### src/rtl/bc_control_unit.sv
// bc_control_unit: basic-computer timing/control sequencer driving bus select and register strobes
module bc_control_unit #(
  parameter int WIDTH  = 16,
  parameter int SC_W   = 4,
  parameter int INT_EN = 1
) (
  input  logic             clk,
  input  logic             rst_n,
  input  logic [WIDTH-1:0] ir,
  input  logic             dr_zero,
  input  logic             ac_msb,
  input  logic             ac_zero,
  input  logic             e_flag,
  input  logic             fgi,
  input  logic             fgo,
  input  logic             start,
  output logic [2:0]       bus_sel,
  output logic [25:0]      ctrl,
  output logic [SC_W-1:0]  t_state,
  output logic             halted,
  output logic             ien,
  output logic             int_cycle
);
  localparam int AR_LD = 0, AR_INR = 1, AR_CLR = 2, PC_LD = 3, PC_INR = 4, PC_CLR = 5;
  localparam int DR_LD = 6, DR_INR = 7, AC_LD = 8, AC_INR = 9, AC_CLR = 10, IR_LD = 11;
  localparam int TR_LD = 12, MEM_WR = 13, ALU_AND = 14, ALU_ADD = 15, ALU_DR = 16, ALU_CMA = 17;
  localparam int ALU_SHR = 18, ALU_SHL = 19, ALU_INP = 20, E_CLR = 21, E_CMP = 22;
  localparam int OUTR_LD = 23, FGI_CLR = 24, FGO_CLR = 25;
  logic [SC_W-1:0] sc;
  logic            i_ff, r_ff, ien_ff, s_ff;
  logic            sc_clr, ien_set, ien_clr, r_clr, hlt, i_ld, int_req;
  logic [7:0]      d;
  assign d         = 8'(1) << ir[WIDTH-2:WIDTH-4];
  assign int_req   = (INT_EN != 0) && (sc > SC_W'(2)) && ien_ff && (fgi | fgo);
  assign t_state   = sc;
  assign halted    = ~s_ff;
  assign ien       = ien_ff;
  assign int_cycle = r_ff;
  // decode the current timing step into bus source, strobes and state-update requests
  always_comb begin
    bus_sel = 3'd0;
    ctrl    = '0;
    sc_clr  = 1'b0;
    ien_set = 1'b0;
    ien_clr = 1'b0;
    r_clr   = 1'b0;
    hlt     = 1'b0;
    i_ld    = 1'b0;
    if (s_ff) begin
      if (r_ff && sc == SC_W'(0)) begin
        bus_sel = 3'd2; ctrl[AR_CLR] = 1'b1; ctrl[TR_LD] = 1'b1;
      end else if (r_ff && sc == SC_W'(1)) begin
        bus_sel = 3'd6; ctrl[MEM_WR] = 1'b1; ctrl[PC_CLR] = 1'b1;
      end else if (r_ff && sc == SC_W'(2)) begin
        ctrl[PC_INR] = 1'b1; ien_clr = 1'b1; r_clr = 1'b1; sc_clr = 1'b1;
      end else if (sc == SC_W'(0)) begin
        bus_sel = 3'd2; ctrl[AR_LD] = 1'b1;
      end else if (sc == SC_W'(1)) begin
        bus_sel = 3'd7; ctrl[IR_LD] = 1'b1; ctrl[PC_INR] = 1'b1;
      end else if (sc == SC_W'(2)) begin
        bus_sel = 3'd5; ctrl[AR_LD] = 1'b1; i_ld = 1'b1;
      end else if (sc == SC_W'(3)) begin
        if (!d[7]) begin
          bus_sel      = i_ff ? 3'd7 : 3'd0;
          ctrl[AR_LD]  = i_ff;
        end else if (!i_ff) begin
          ctrl[AC_CLR]  = ir[11];
          ctrl[E_CLR]   = ir[10];
          ctrl[AC_LD]   = ir[9] | ir[7] | ir[6];
          ctrl[ALU_CMA] = ir[9];
          ctrl[E_CMP]   = ir[8];
          ctrl[ALU_SHR] = ir[7];
          ctrl[ALU_SHL] = ir[6];
          ctrl[AC_INR]  = ir[5];
          ctrl[PC_INR]  = (ir[4] & ~ac_msb) | (ir[3] & ac_msb) | (ir[2] & ac_zero) | (ir[1] & ~e_flag);
          hlt           = ir[0];
          sc_clr        = 1'b1;
        end else begin
          bus_sel       = ir[10] ? 3'd4 : 3'd0;
          ctrl[AC_LD]   = ir[11];
          ctrl[ALU_INP] = ir[11];
          ctrl[FGI_CLR] = ir[11];
          ctrl[OUTR_LD] = ir[10];
          ctrl[FGO_CLR] = ir[10];
          ctrl[PC_INR]  = (ir[9] & fgi) | (ir[8] & fgo);
          ien_set       = ir[7];
          ien_clr       = ir[6];
          sc_clr        = 1'b1;
        end
      end else if (sc == SC_W'(4)) begin
        if (d[0] | d[1] | d[2] | d[6]) begin
          bus_sel = 3'd7; ctrl[DR_LD] = 1'b1;
        end else if (d[3]) begin
          bus_sel = 3'd4; ctrl[MEM_WR] = 1'b1; sc_clr = 1'b1;
        end else if (d[4]) begin
          bus_sel = 3'd1; ctrl[PC_LD] = 1'b1; sc_clr = 1'b1;
        end else if (d[5]) begin
          bus_sel = 3'd2; ctrl[MEM_WR] = 1'b1; ctrl[AR_INR] = 1'b1;
        end
      end else if (sc == SC_W'(5)) begin
        if (d[0] | d[1] | d[2]) begin
          ctrl[AC_LD]   = 1'b1;
          ctrl[ALU_AND] = d[0];
          ctrl[ALU_ADD] = d[1];
          ctrl[ALU_DR]  = d[2];
          sc_clr        = 1'b1;
        end else if (d[5]) begin
          bus_sel = 3'd1; ctrl[PC_LD] = 1'b1; sc_clr = 1'b1;
        end else if (d[6]) begin
          ctrl[DR_INR] = 1'b1;
        end
      end else if (sc == SC_W'(6) && d[6]) begin
        bus_sel = 3'd3; ctrl[MEM_WR] = 1'b1; ctrl[PC_INR] = dr_zero; sc_clr = 1'b1;
      end
    end
  end
  // sequence counter and the I, R, IEN, S flip-flops; halted state only waits for start
  always_ff @(posedge clk or negedge rst_n) begin
    if (!rst_n) begin
      sc     <= '0;
      i_ff   <= 1'b0;
      r_ff   <= 1'b0;
      ien_ff <= 1'b0;
      s_ff   <= 1'b1;
    end else if (!s_ff) begin
      if (start) begin
        s_ff <= 1'b1;
        sc   <= '0;
      end
    end else begin
      sc <= sc_clr ? '0 : sc + SC_W'(1);
      if (i_ld) i_ff <= ir[WIDTH-1];
      if (hlt) s_ff <= 1'b0;
      if (ien_clr) ien_ff <= 1'b0;
      else if (ien_set) ien_ff <= 1'b1;
      if (r_clr) r_ff <= 1'b0;
      else if (int_req) r_ff <= 1'b1;
    end
  end
endmodule

### config.mk
export PLATFORM = ihp-sg13g2
export DESIGN_NAME = bc_control_unit
export DESIGN_NICKNAME = d
export VERILOG_FILES = /design/src/rtl/bc_control_unit.sv
export SDC_FILE = /design/constraint.sdc
export NUM_CORES = 1
export LEC_CHECK = 0
export ABC_AREA = 1
export ABC_CLOCK_PERIOD_IN_PS = 2029
export BUFFER_PORTS_ARGS = -buffer_cell sg13g2_buf_2
export CORE_AREA = 20 20 83 86
export DETAILED_ROUTE_END_ITERATION = 16
export DIE_AREA = 0 0 103 106
export MAX_ROUTING_LAYER = Metal4
export PLACE_DENSITY_LB_ADDON = 0.08
export SLEW_MARGIN = 20
export SYNTH_ARGS = -nofsm -noshare
export SYNTH_HDL_FRONTEND = slang
export SYNTH_SLANG_ARGS = --single-unit
### constraint.sdc
create_clock -name clk -period 2.03 [get_ports clk]
set_input_delay 0.3045 -clock clk [delete_from_list [all_inputs] [get_ports clk]]
set_output_delay 0.3045 -clock clk [all_outputs]
set_load 0.005 [all_outputs]
==> results.ini, run 1 <==
[outcome]
status = finished clean

[power_and_ir_drop]
leakage_nw = 99.3
power.density_mw_per_mm2 = 390
ir_drop_v = 0.00394
finalPower_mw = 0.880

[setup_path]
r2r_cells = 7
path_class = input port to output port
path_depth = 9
slowest_delay_ns = 0.15
crit_fanout = 8
crit_slowest_cell = buf_1
critPathArrivalTime_ns = 1.16
cpMostUsedCell = buf_2
reg2reg_setup_slack_ns = 0.98
cp_cell_sequence = buf_2, buf_1, nand2_1, nor2_2, nand2_2, nor2b_2, inv_4, o21ai_1, buf_2
crit_family = simple AND/OR/NAND/NOR gates
r2r-start = t_state[2]
crit_buf_inv = 4
required_ns = 1.73
r2r_end = t_state[2]
endpoint_kind = output port
start_kind = input port

[cts]
clkTransAtPathRegs_ns = 0.04
clockRootBuffer = buf_2
hold_buffers = 0
cts_buffers = 3
htreeDepth = 1
cts_tree = built
cts_sinks = 8
ctsResizeCount = 0
cts_setup_buffers = 0
clockBufferDepth = 2
clock_latency_ns = 0.15

[final_layout]
drive_gt1_frac = 0.338
layoutNonFillerInstCount = 231
syn_to_final_growth_pct = 31.5
fin_nets = 258
fillerInstances = 258
seq_area_um2 = 392
antennaDiodeCount = 0
multi_input_area_mm2 = 0.00111
fin_area_mm2 = 0.00226

[die]
dieArea_mm2 = 0.0109
fp-row-count = 16
tap_cells = 0
die_w_um = 103
die_y_um = 106
core_area_mm2 = 0.00377
pin_count = 61
start_util = 0.455

[worst_hold_path]
min_from = t_state[3]
whs_endpoint = t_state[3]
hold_class = flip-flop to flip-flop
worstHoldPathCells = 1

[timing]
max_slew_margin = 0.934
timing.setup.tns_ns = 0
rsz0062_at_grt = false
finalCritPeriodShare = 0.721
drv_fanout = 0
tightest_slew_ns = 0.167
period_minus_slack_ns = 1.46
setup_viol = 0
hold_viol_final = 0
fin_ws_ns = 0.567
fin_worst_skew_ns = 0.00333
maxSlewViolCount = 0
fmax_ghz = 0.684

[synth]
synth_top_cell_by_area = dfrbpq_1
ys_seq_area_frac = 0.228
synth_nets = 195
synth_seq_cells = 8
ys_types = 22
synth.top_cell.area_share = 0.228
ys.warnings.count = 1
yosys_most_used_dff = dfrbpq_1
syn_inst = 170
avgSynthCellArea_um2 = 10.1
netlist_area_mm2 = 0.00172
synth.area.top_cells = dfrbpq_1 (23%), nor2_1 (15%), nand2_1 (14%)

[route]
drt-total-wl_um = 4810
viasPerCell = 5.09
via_count = 1176
antenna_left = 0
drc = 0
first_pass_iters = 4
drtIter0Drc = 66
wl_per_cell_um = 20.8

[global_route]
globalRouteOverflowTotal = 0
grt_max_degree = 9
grt_first_pass_wirelength_um = 7480
grt_util_all_layers = 0.0857
antenna_found_initial = 0
grt_pass1_vias = 1232

[place]
placement.io_buffers = 60
gp_congestion = 0.644
dpl_worst_slack_ns = 0.560
post-place-cells = 228
dpl_cell_area_mm2 = 0.00223
dp_hpwl_um = 4340

[run]
drv_cap = 0

==> cells by family (layout without fill, tap and decap cells) <==
family | Yosys count | count (layout) | share of synthesized area
simple gates | 113 | 113 | 0.547
xor+xnor | 1 | 1 | 0.00846
buf+inv | 31 | 92 | 0.125
compound gates | 17 | 17 | 0.0920
flops | 8 | 8 | 0.228
==> final cells by class <==
cell class / instances / area share
repair buffers: 63 / 0.251
inverters: 26 / 0.0715
multi-input cells: 131 / 0.492
flip-flops and latches: 8 / 0.174
clock buffers: 3 / 0.0121
==> report_power, final <==
part,switching [mW],total (mW),internal [mW]
combinational,0.255,0.459,0.204
clock,0.0305,0.0597,0.0291
sequential,0.0550,0.362,0.307
total,0.340,0.880,0.540
==> registers in the layout (all words and copies together), names as in the netlist <==
register and count:
s_ff 1, t_state 4, ien 1, int_cycle 1, i_ff 1
==> per-layer routing <==
| metal | up-vias | wire (um) | global-route usage |
|---|---|---|---|
| Metal1 | 659 | - | - |
| Metal2 | 491 | 2760 | 0.166 |
| Metal3 | 26 | 1910 | 0.0882 |
| Metal4 | 0 | 147 | 0.00184 |
| Metal5 | - | 0 | - |
==> synthesized netlist by cell type, types with 3 or more instances <==
library cell and instances:
nand2_2 4, nor2_1 35, a21oi_1 11, nor3_1 12, inv_4 3, inv_1 21
dfrbpq_1 8, buf_1 4, nand2b_1 3, nand2_1 33, o21ai_1 5, nor2b_1 6
nand3_1 11, nor2_2 3
==> layout by cell type (no fill, tap or decap) <==
cell type,n
buf_1,3
xnor2_1,1
nand4_1,1
buf_2,63
nor2b_1,6
o21ai_1,5
nand2_2,4
nor2_2,3
nor2_1,35
a21o_1,1
nor4_1,2
dfrbpq_1,8
inv_2,2
nand3_1,11
nand2_1,33
nor2b_2,1
nand2b_1,3
nor3_1,12
inv_1,21
a21oi_1,11
nor3_2,2
inv_4,3
==> through the flow <==
stage	hold WS [ns]	util
after floorplan	0.295	-
final	0.327	0.598
after CTS	0.332	0.598
after global placement	0.299	0.591
after detailed placement	0.319	0.591
after global routing	0.347	0.598
==> worst max path at each step <==
stage	from	endpoint	slack, ns
after floorplan	ir[12]	ctrl[8]	0.89
after global placement	ir[12]	ctrl[8]	0.59
after detailed placement	ir[12]	ctrl[8]	0.56
after CTS	ir[12]	ctrl[8]	0.56
after global routing	ir[12]	ctrl[4]	0.46
final	ir[12]	ctrl[8]	0.57
Power figures use the tool's default switching activity.
==> inputs of run 2 (changes only) <==
Settings changed: ABC_CLOCK_PERIOD_IN_PS 2029 to 1300, CORE_AREA 20 20 83 86 to unset, CORE_MARGIN set to 20, CORE_UTILIZATION set to 42, DIE_AREA 0 0 103 106 to unset.
Clock period 2.03 ns to 1.3 ns, I/O delays scaled along.
==> run 2 against run 1 <==
Compared with the run above:
- setup slack worse by 0.53 ns
- utilization is 3.7 points higher
- via count is 10% higher
- die area is 1.1% lower
- sequential power is 62% higher
- critical path depth is 1 lower
- combinational power is 78% higher
- hold slack worse by 0.090 ns
- routed wire length is 7.3% higher
- first-iteration DRC count is 7.6% higher
- sequential cell count stayed put
==> results.ini, run 2 (synthesis gave the netlist of run 1 again) <==
[global_route]
grt_max_degree = 9  ; unchanged
grt_util_all_layers = 0.0902  ; was 0.0857
grt_first_pass_wirelength_um = 7730  ; was 7480 um
grt_pass1_vias = 1236  ; was 1232
globalRouteOverflowTotal = 0  ; unchanged
antenna_found_initial = 0  ; unchanged

[route]
first_pass_iters = 4  ; unchanged
wl_per_cell_um = 20.9  ; was 20.8 um
drtIter0Drc = 71  ; was 66
viasPerCell = 5.24  ; was 5.09
drt-total-wl_um = 5170  ; was 4810 um
via_count = 1295  ; was 1176
antenna_left = 0  ; unchanged
drc = 0  ; unchanged

[cts]
hold_buffers = 0  ; unchanged
cts_buffers = 3  ; unchanged
clkTransAtPathRegs_ns = 0.05  ; was 0.04 ns
clockBufferDepth = 2  ; unchanged
clock_latency_ns = 0.16  ; was 0.15 ns
cts_sinks = 8  ; unchanged
htreeDepth = 1  ; unchanged
clockRootBuffer = buf_2  ; unchanged
cts_tree = built  ; unchanged

[setup_path]
critPathArrivalTime_ns = 1.07  ; was 1.16 ns
required_ns = 1.11  ; was 1.73 ns
path_class = flip-flop to output port  ; was input port to output port
crit_fanout = 8  ; unchanged
start_kind = flip-flop  ; was input port
endpoint_kind = output port  ; unchanged

[die]
start_util = 0.448  ; was 0.455
die_w_um = 104  ; was 103 um
tap_cells = 0  ; unchanged
die_y_um = 104  ; was 106 um
pin_count = 61  ; unchanged
core_area_mm2 = 0.00383  ; was 0.00377 mm^2
dieArea_mm2 = 0.0108  ; was 0.0109 mm^2
fp-row-count = 16  ; unchanged

[power_and_ir_drop]
ir_drop_v = 0.00938  ; was 0.00394 V
leakage_nw = 96.6  ; was 99.3 nW
finalPower_mw = 1.50  ; was 0.880 mW
power.density_mw_per_mm2 = 615  ; was 390 mW/mm^2

[final_layout]
drive_gt1_frac = 0.393  ; was 0.338
syn_to_final_growth_pct = 41.9  ; was 31.5%
antennaDiodeCount = 0  ; unchanged
layout_common_cells = buf_2 (64), nand2_1 (30), nor2_1 (30)  ; was buf_2 (63), nor2_1 (35), nand2_1 (33)
final_common_cell = buf_2  ; unchanged
fin_nets = 274  ; was 258
largest_reg_flops = 4  ; unchanged
fillerInstances = 249  ; was 258
fin_util = 0.635  ; was 0.598

[run]
drv_cap = 0  ; unchanged

[timing]
drv_fanout = 0  ; unchanged
hold_slack_ns = 0.238  ; was 0.327 ns
hold_viol_final = 0  ; unchanged
fin_ws_ns = 0.0365  ; was 0.567 ns
max_slew_margin = 0.933  ; was 0.934
finalCritPeriodShare = 0.972
fin_worst_skew_ns = 0.00548  ; was 0.00333 ns
maxSlewViolCount = 0  ; unchanged
rsz0062_at_grt = true  ; was false
setup_viol = 0  ; unchanged
fmax_ghz = 0.791
period_minus_slack_ns = 1.26
tightest_slew_ns = 0.168  ; was 0.167 ns

[place]
dp_hpwl_um = 4380  ; was 4340 um
gp_congestion = 0.645  ; was 0.644
dpl_worst_slack_ns = 0.132  ; was 0.560 ns
placement.io_buffers = 60  ; unchanged

[outcome]
status = finished clean  ; unchanged

[worst_hold_path]
hold_class = input port to flip-flop  ; was flip-flop to flip-flop

==> run 2: metal layers <==
metal	vias to the layer above	global-route usage	part of all wire	wire length, um
Metal5	-	-	0	0
Metal4	0	0	0.013	66
Metal2	573	0.187	0.60	3080
Metal3	23	0.0851	0.39	2030
Metal1	699	-	-	-
==> run 2: critical path, stage by stage, from the launching register on <==
cell and delay, ns:
dfrbpq_2 0.21, inv_4 0.04, nand2_2 0.06, nor2_2 0.10, nand2_2 0.15, nor2b_2 0.10, inv_4 0.06, o21ai_1 0.09
buf_2 0.09
==> run 2: what timing repair did <==
action                                 in CTS  in global routing
endpoints found under the hold margin       0                  0
resized for setup                           3                 16
setup buffers                               2                 14
setup endpoints to repair                  12                 24
pin swaps                                   1                  7
==> run 2: per-stage QoR <==
step                      std cells  area (um^2)  TNS [ns]
after floorplan                 170         1720         0
after global placement          228         2230         0
after detailed placement        228         2230         0
after CTS                       233         2280         0
after global routing            247         2430    -0.248
final                           247         2430         0
==> run 2: worst paths after layout <==
check,start,endpoint,slack (ns),cells past startpoint
max,t_state[3],ctrl[8],0.04,8
min,ir[15],i_ff,0.24,3
max reg2reg,t_state[0],t_state[0],0.27,9
min reg2reg,t_state[3],t_state[3],0.32,1
max in group asynchronous,rst_n,int_cycle,0.99,1
min in group asynchronous,rst_n,t_state[3],0.28,1
==> run 2: where the power goes <==
group,switching (mW),internal [mW]
combinational,0.449,0.368
clock,0.0516,0.0456
sequential,0.0932,0.492
==> run 2: cell type report <==
type | count | area (um^2) | area share
Inverter | 26 | 171 | 0.0700
Clock buffer | 3 | 27.2 | 0.0112
Sequential cell | 8 | 401 | 0.165
Multi-Input combinational cell | 131 | 1150 | 0.473
Timing Repair Buffer | 79 | 684 | 0.281
==> inputs of run 3 (changes only) <==
Settings changed: BUFFER_PORTS_ARGS -buffer_cell sg13g2_buf_2 to unset, CORE_AREA set to 20 20 83 86, CORE_MARGIN 20 to unset, CORE_UTILIZATION 42 to unset, DIE_AREA set to 0 0 103 106, DONT_BUFFER_PORTS set to 1.
==> run 3 against run 2 <==
Compared with the run above:
- register-to-register slack got worse by 0.02 ns
- sequential power grew 1%
- clock skew is 0.0020 ns lower
- cell count fell by 29%
- utilization fell by 16 points
- critical endpoint is now ctrl[4]
- first-iteration DRC count decreased by 28%
- combinational power is 33% lower
- highest routed layer unchanged
- hold slack worse by 0.10 ns
==> results.ini, run 3 (synthesis gave the netlist of run 1 again) <==
[setup_path]
endpoint_kind = output port  ; unchanged
start_kind = flip-flop  ; unchanged
reg2reg_setup_slack_ns = 0.25  ; was 0.27 ns
required_ns = 1.11  ; about the same
critPathArrivalTime_ns = 1.02  ; was 1.07 ns
crit_slowest_cell = dfrbpq_2  ; unchanged
r2r_end = t_state[1]  ; was t_state[0]
path_class = flip-flop to output port  ; unchanged
r2r-start = t_state[0]  ; unchanged
cp_cell_sequence = inv_1, nand2_1, nor2_1, inv_1, nor2_1, inv_1, nand2_1, nor2_1  ; was inv_4, nand2_2, nor2_2, nand2_2, nor2b_2, inv_4, o21ai_1, buf_2
r2r_cells = 9  ; unchanged
slowest_delay_ns = 0.22  ; was 0.21 ns
crit_fanout = 6  ; was 8

[timing]
fmax_ghz = 0.820  ; was 0.791 GHz
timing.setup.tns_ns = 0  ; unchanged
hold_viol_final = 0  ; unchanged
setup_viol = 0  ; unchanged
hold_slack_ns = 0.134  ; was 0.238 ns
period_minus_slack_ns = 1.22  ; was 1.26 ns
fin_worst_skew_ns = 0.00345  ; was 0.00548 ns
tightest_slew_ns = 0.252  ; was 0.168 ns
finalCritPeriodShare = 0.938  ; was 0.972
fin_ws_ns = 0.0803  ; was 0.0365 ns
max_slew_margin = 0.900  ; was 0.933
rsz0062_at_grt = true  ; unchanged
maxSlewViolCount = 0  ; unchanged
drv_fanout = 0  ; unchanged

[route]
via_count = 1030  ; was 1295
wl_per_cell_um = 25.1  ; was 20.9 um
drtIter0Drc = 51  ; was 71
first_pass_iters = 4  ; unchanged
drc = 0  ; unchanged
antenna_left = 0  ; unchanged
viasPerCell = 5.85  ; was 5.24
drt-total-wl_um = 4420  ; was 5170 um

[final_layout]
layoutNonFillerInstCount = 176  ; was 247
fillerInstances = 260  ; was 249
fin_nets = 203  ; was 274
syn_to_final_growth_pct = 4.86  ; was 41.9%
fin_util = 0.477  ; was 0.635
final_common_cell = nor2_1  ; was buf_2
drive_gt1_frac = 0.165  ; was 0.393
antennaDiodeCount = 0  ; unchanged
layout_common_cells = nor2_1 (33), nand2_1 (31), inv_1 (21)  ; was buf_2 (64), nand2_1 (30), nor2_1 (30)
largest_reg_flops = 4  ; unchanged

[die]
die_y_um = 106  ; was 104 um
pin_count = 61  ; unchanged
fp-row-count = 16  ; unchanged
tap_cells = 0  ; unchanged
die_w_um = 103  ; was 104 um
start_util = 0.455  ; was 0.448
core_area_mm2 = 0.00377  ; was 0.00383 mm^2
dieArea_mm2 = 0.0109  ; was 0.0108 mm^2

[cts]
htreeDepth = 1  ; unchanged
cts_sinks = 8  ; unchanged
cts_tree = built  ; unchanged
clkTransAtPathRegs_ns = 0.05  ; about the same
clockBufferDepth = 2  ; unchanged
cts_buffers = 3  ; unchanged
clock_latency_ns = 0.15  ; was 0.16 ns
clockRootBuffer = buf_2  ; unchanged
hold_buffers = 0  ; unchanged

[global_route]
globalRouteOverflowTotal = 0  ; unchanged
grt_first_pass_wirelength_um = 6830  ; was 7730 um
grt_util_all_layers = 0.0805  ; was 0.0902
antenna_found_initial = 0  ; unchanged
grt_pass1_vias = 1019  ; was 1236
grt_max_degree = 10  ; was 9

[worst_hold_path]
hold_class = input port to async pin  ; was input port to flip-flop

[power_and_ir_drop]
leakage_nw = 125  ; was 96.6 nW
ir_drop_v = 0.00964  ; was 0.00938 V
power.density_mw_per_mm2 = 686  ; was 615 mW/mm^2

[place]
placement.io_buffers = 0  ; was 60
post-place-cells = 167  ; was 228
dpl_worst_slack_ns = 0.171  ; was 0.132 ns
gp_congestion = 0.645  ; about the same
dp_hpwl_um = 3890  ; was 4380 um

[run]
drv_cap = 0  ; unchanged

[outcome]
status = finished clean  ; unchanged

## run 3: cell types whose count changed in the layout (fill, tap and decap cells not counted), moves of 2 or more
cell	delta
buf_1	-11
nor2_1	+3
nor4_2	+2
nor2_2	-3
inv_2	-2
inv_1	+3
nor4_1	-2
buf_2	-61
## run 3: timing repair
item | CTS | global route
setup buffers | 0 | 6
cloned | 0 | 0
pin swaps | 0 | 1
setup endpoints to repair | 3 | 24
gates resized for setup | 4 | 6
## run 3: final cells by class
class,count,area [um^2],share of cell area
repair buffers,8,65.3,0.0363
inverters,26,161,0.0897
flip-flops and latches,8,399,0.222
clock buffers,3,27.2,0.0151
multi-input cells,131,1150,0.637
## run 3: how the worst max path moves through the flow
stage / from / to / slack, ns / cells after the start
after floorplan: t_state[0] / ctrl[8] / 0.34 / 6
after global placement: t_state[1] / ctrl[4] / 0.19 / 8
after detailed placement: t_state[1] / ctrl[8] / 0.17 / 6
after CTS: t_state[2] / bus_sel[0] / 0.007 / 6
after global routing: t_state[1] / ctrl[4] / -0.03 / 8
final: t_state[1] / ctrl[4] / 0.08 / 8
## run 3: where the power goes
part / total [mW] / internal (mW) / switching [mW]
clock: 0.0955 / 0.0455 / 0.0499
sequential: 0.592 / 0.492 / 0.0999
combinational: 0.548 / 0.202 / 0.345
total: 1.24 / 0.740 / 0.495
## run 3: metrics by stage
step / power [mW] / instance area [um^2]
finish: 1.24 / 1800
global route: 1.35 / 1800
CTS: 1.22 / 1730
detailed placement: 1.11 / 1680
global placement: 1.11 / 1680
floorplan: 0.981 / 1720
## run 3: routing by layer
metal   wire (um)  vias up  track usage
Metal5          0        -            -
Metal4         38        0            0
Metal3       1890       16       0.0839
Metal2       2490      462        0.156
Metal1          -      552            -
## run 3: worst max-delay path, delay by kind of cell, from the launching register on
| family | cells | cell delay (ns) |
|---|---|---|
| simple gates | 5 | 0.42 |
| flops | 1 | 0.22 |
| buf+inv | 3 | 0.22 |
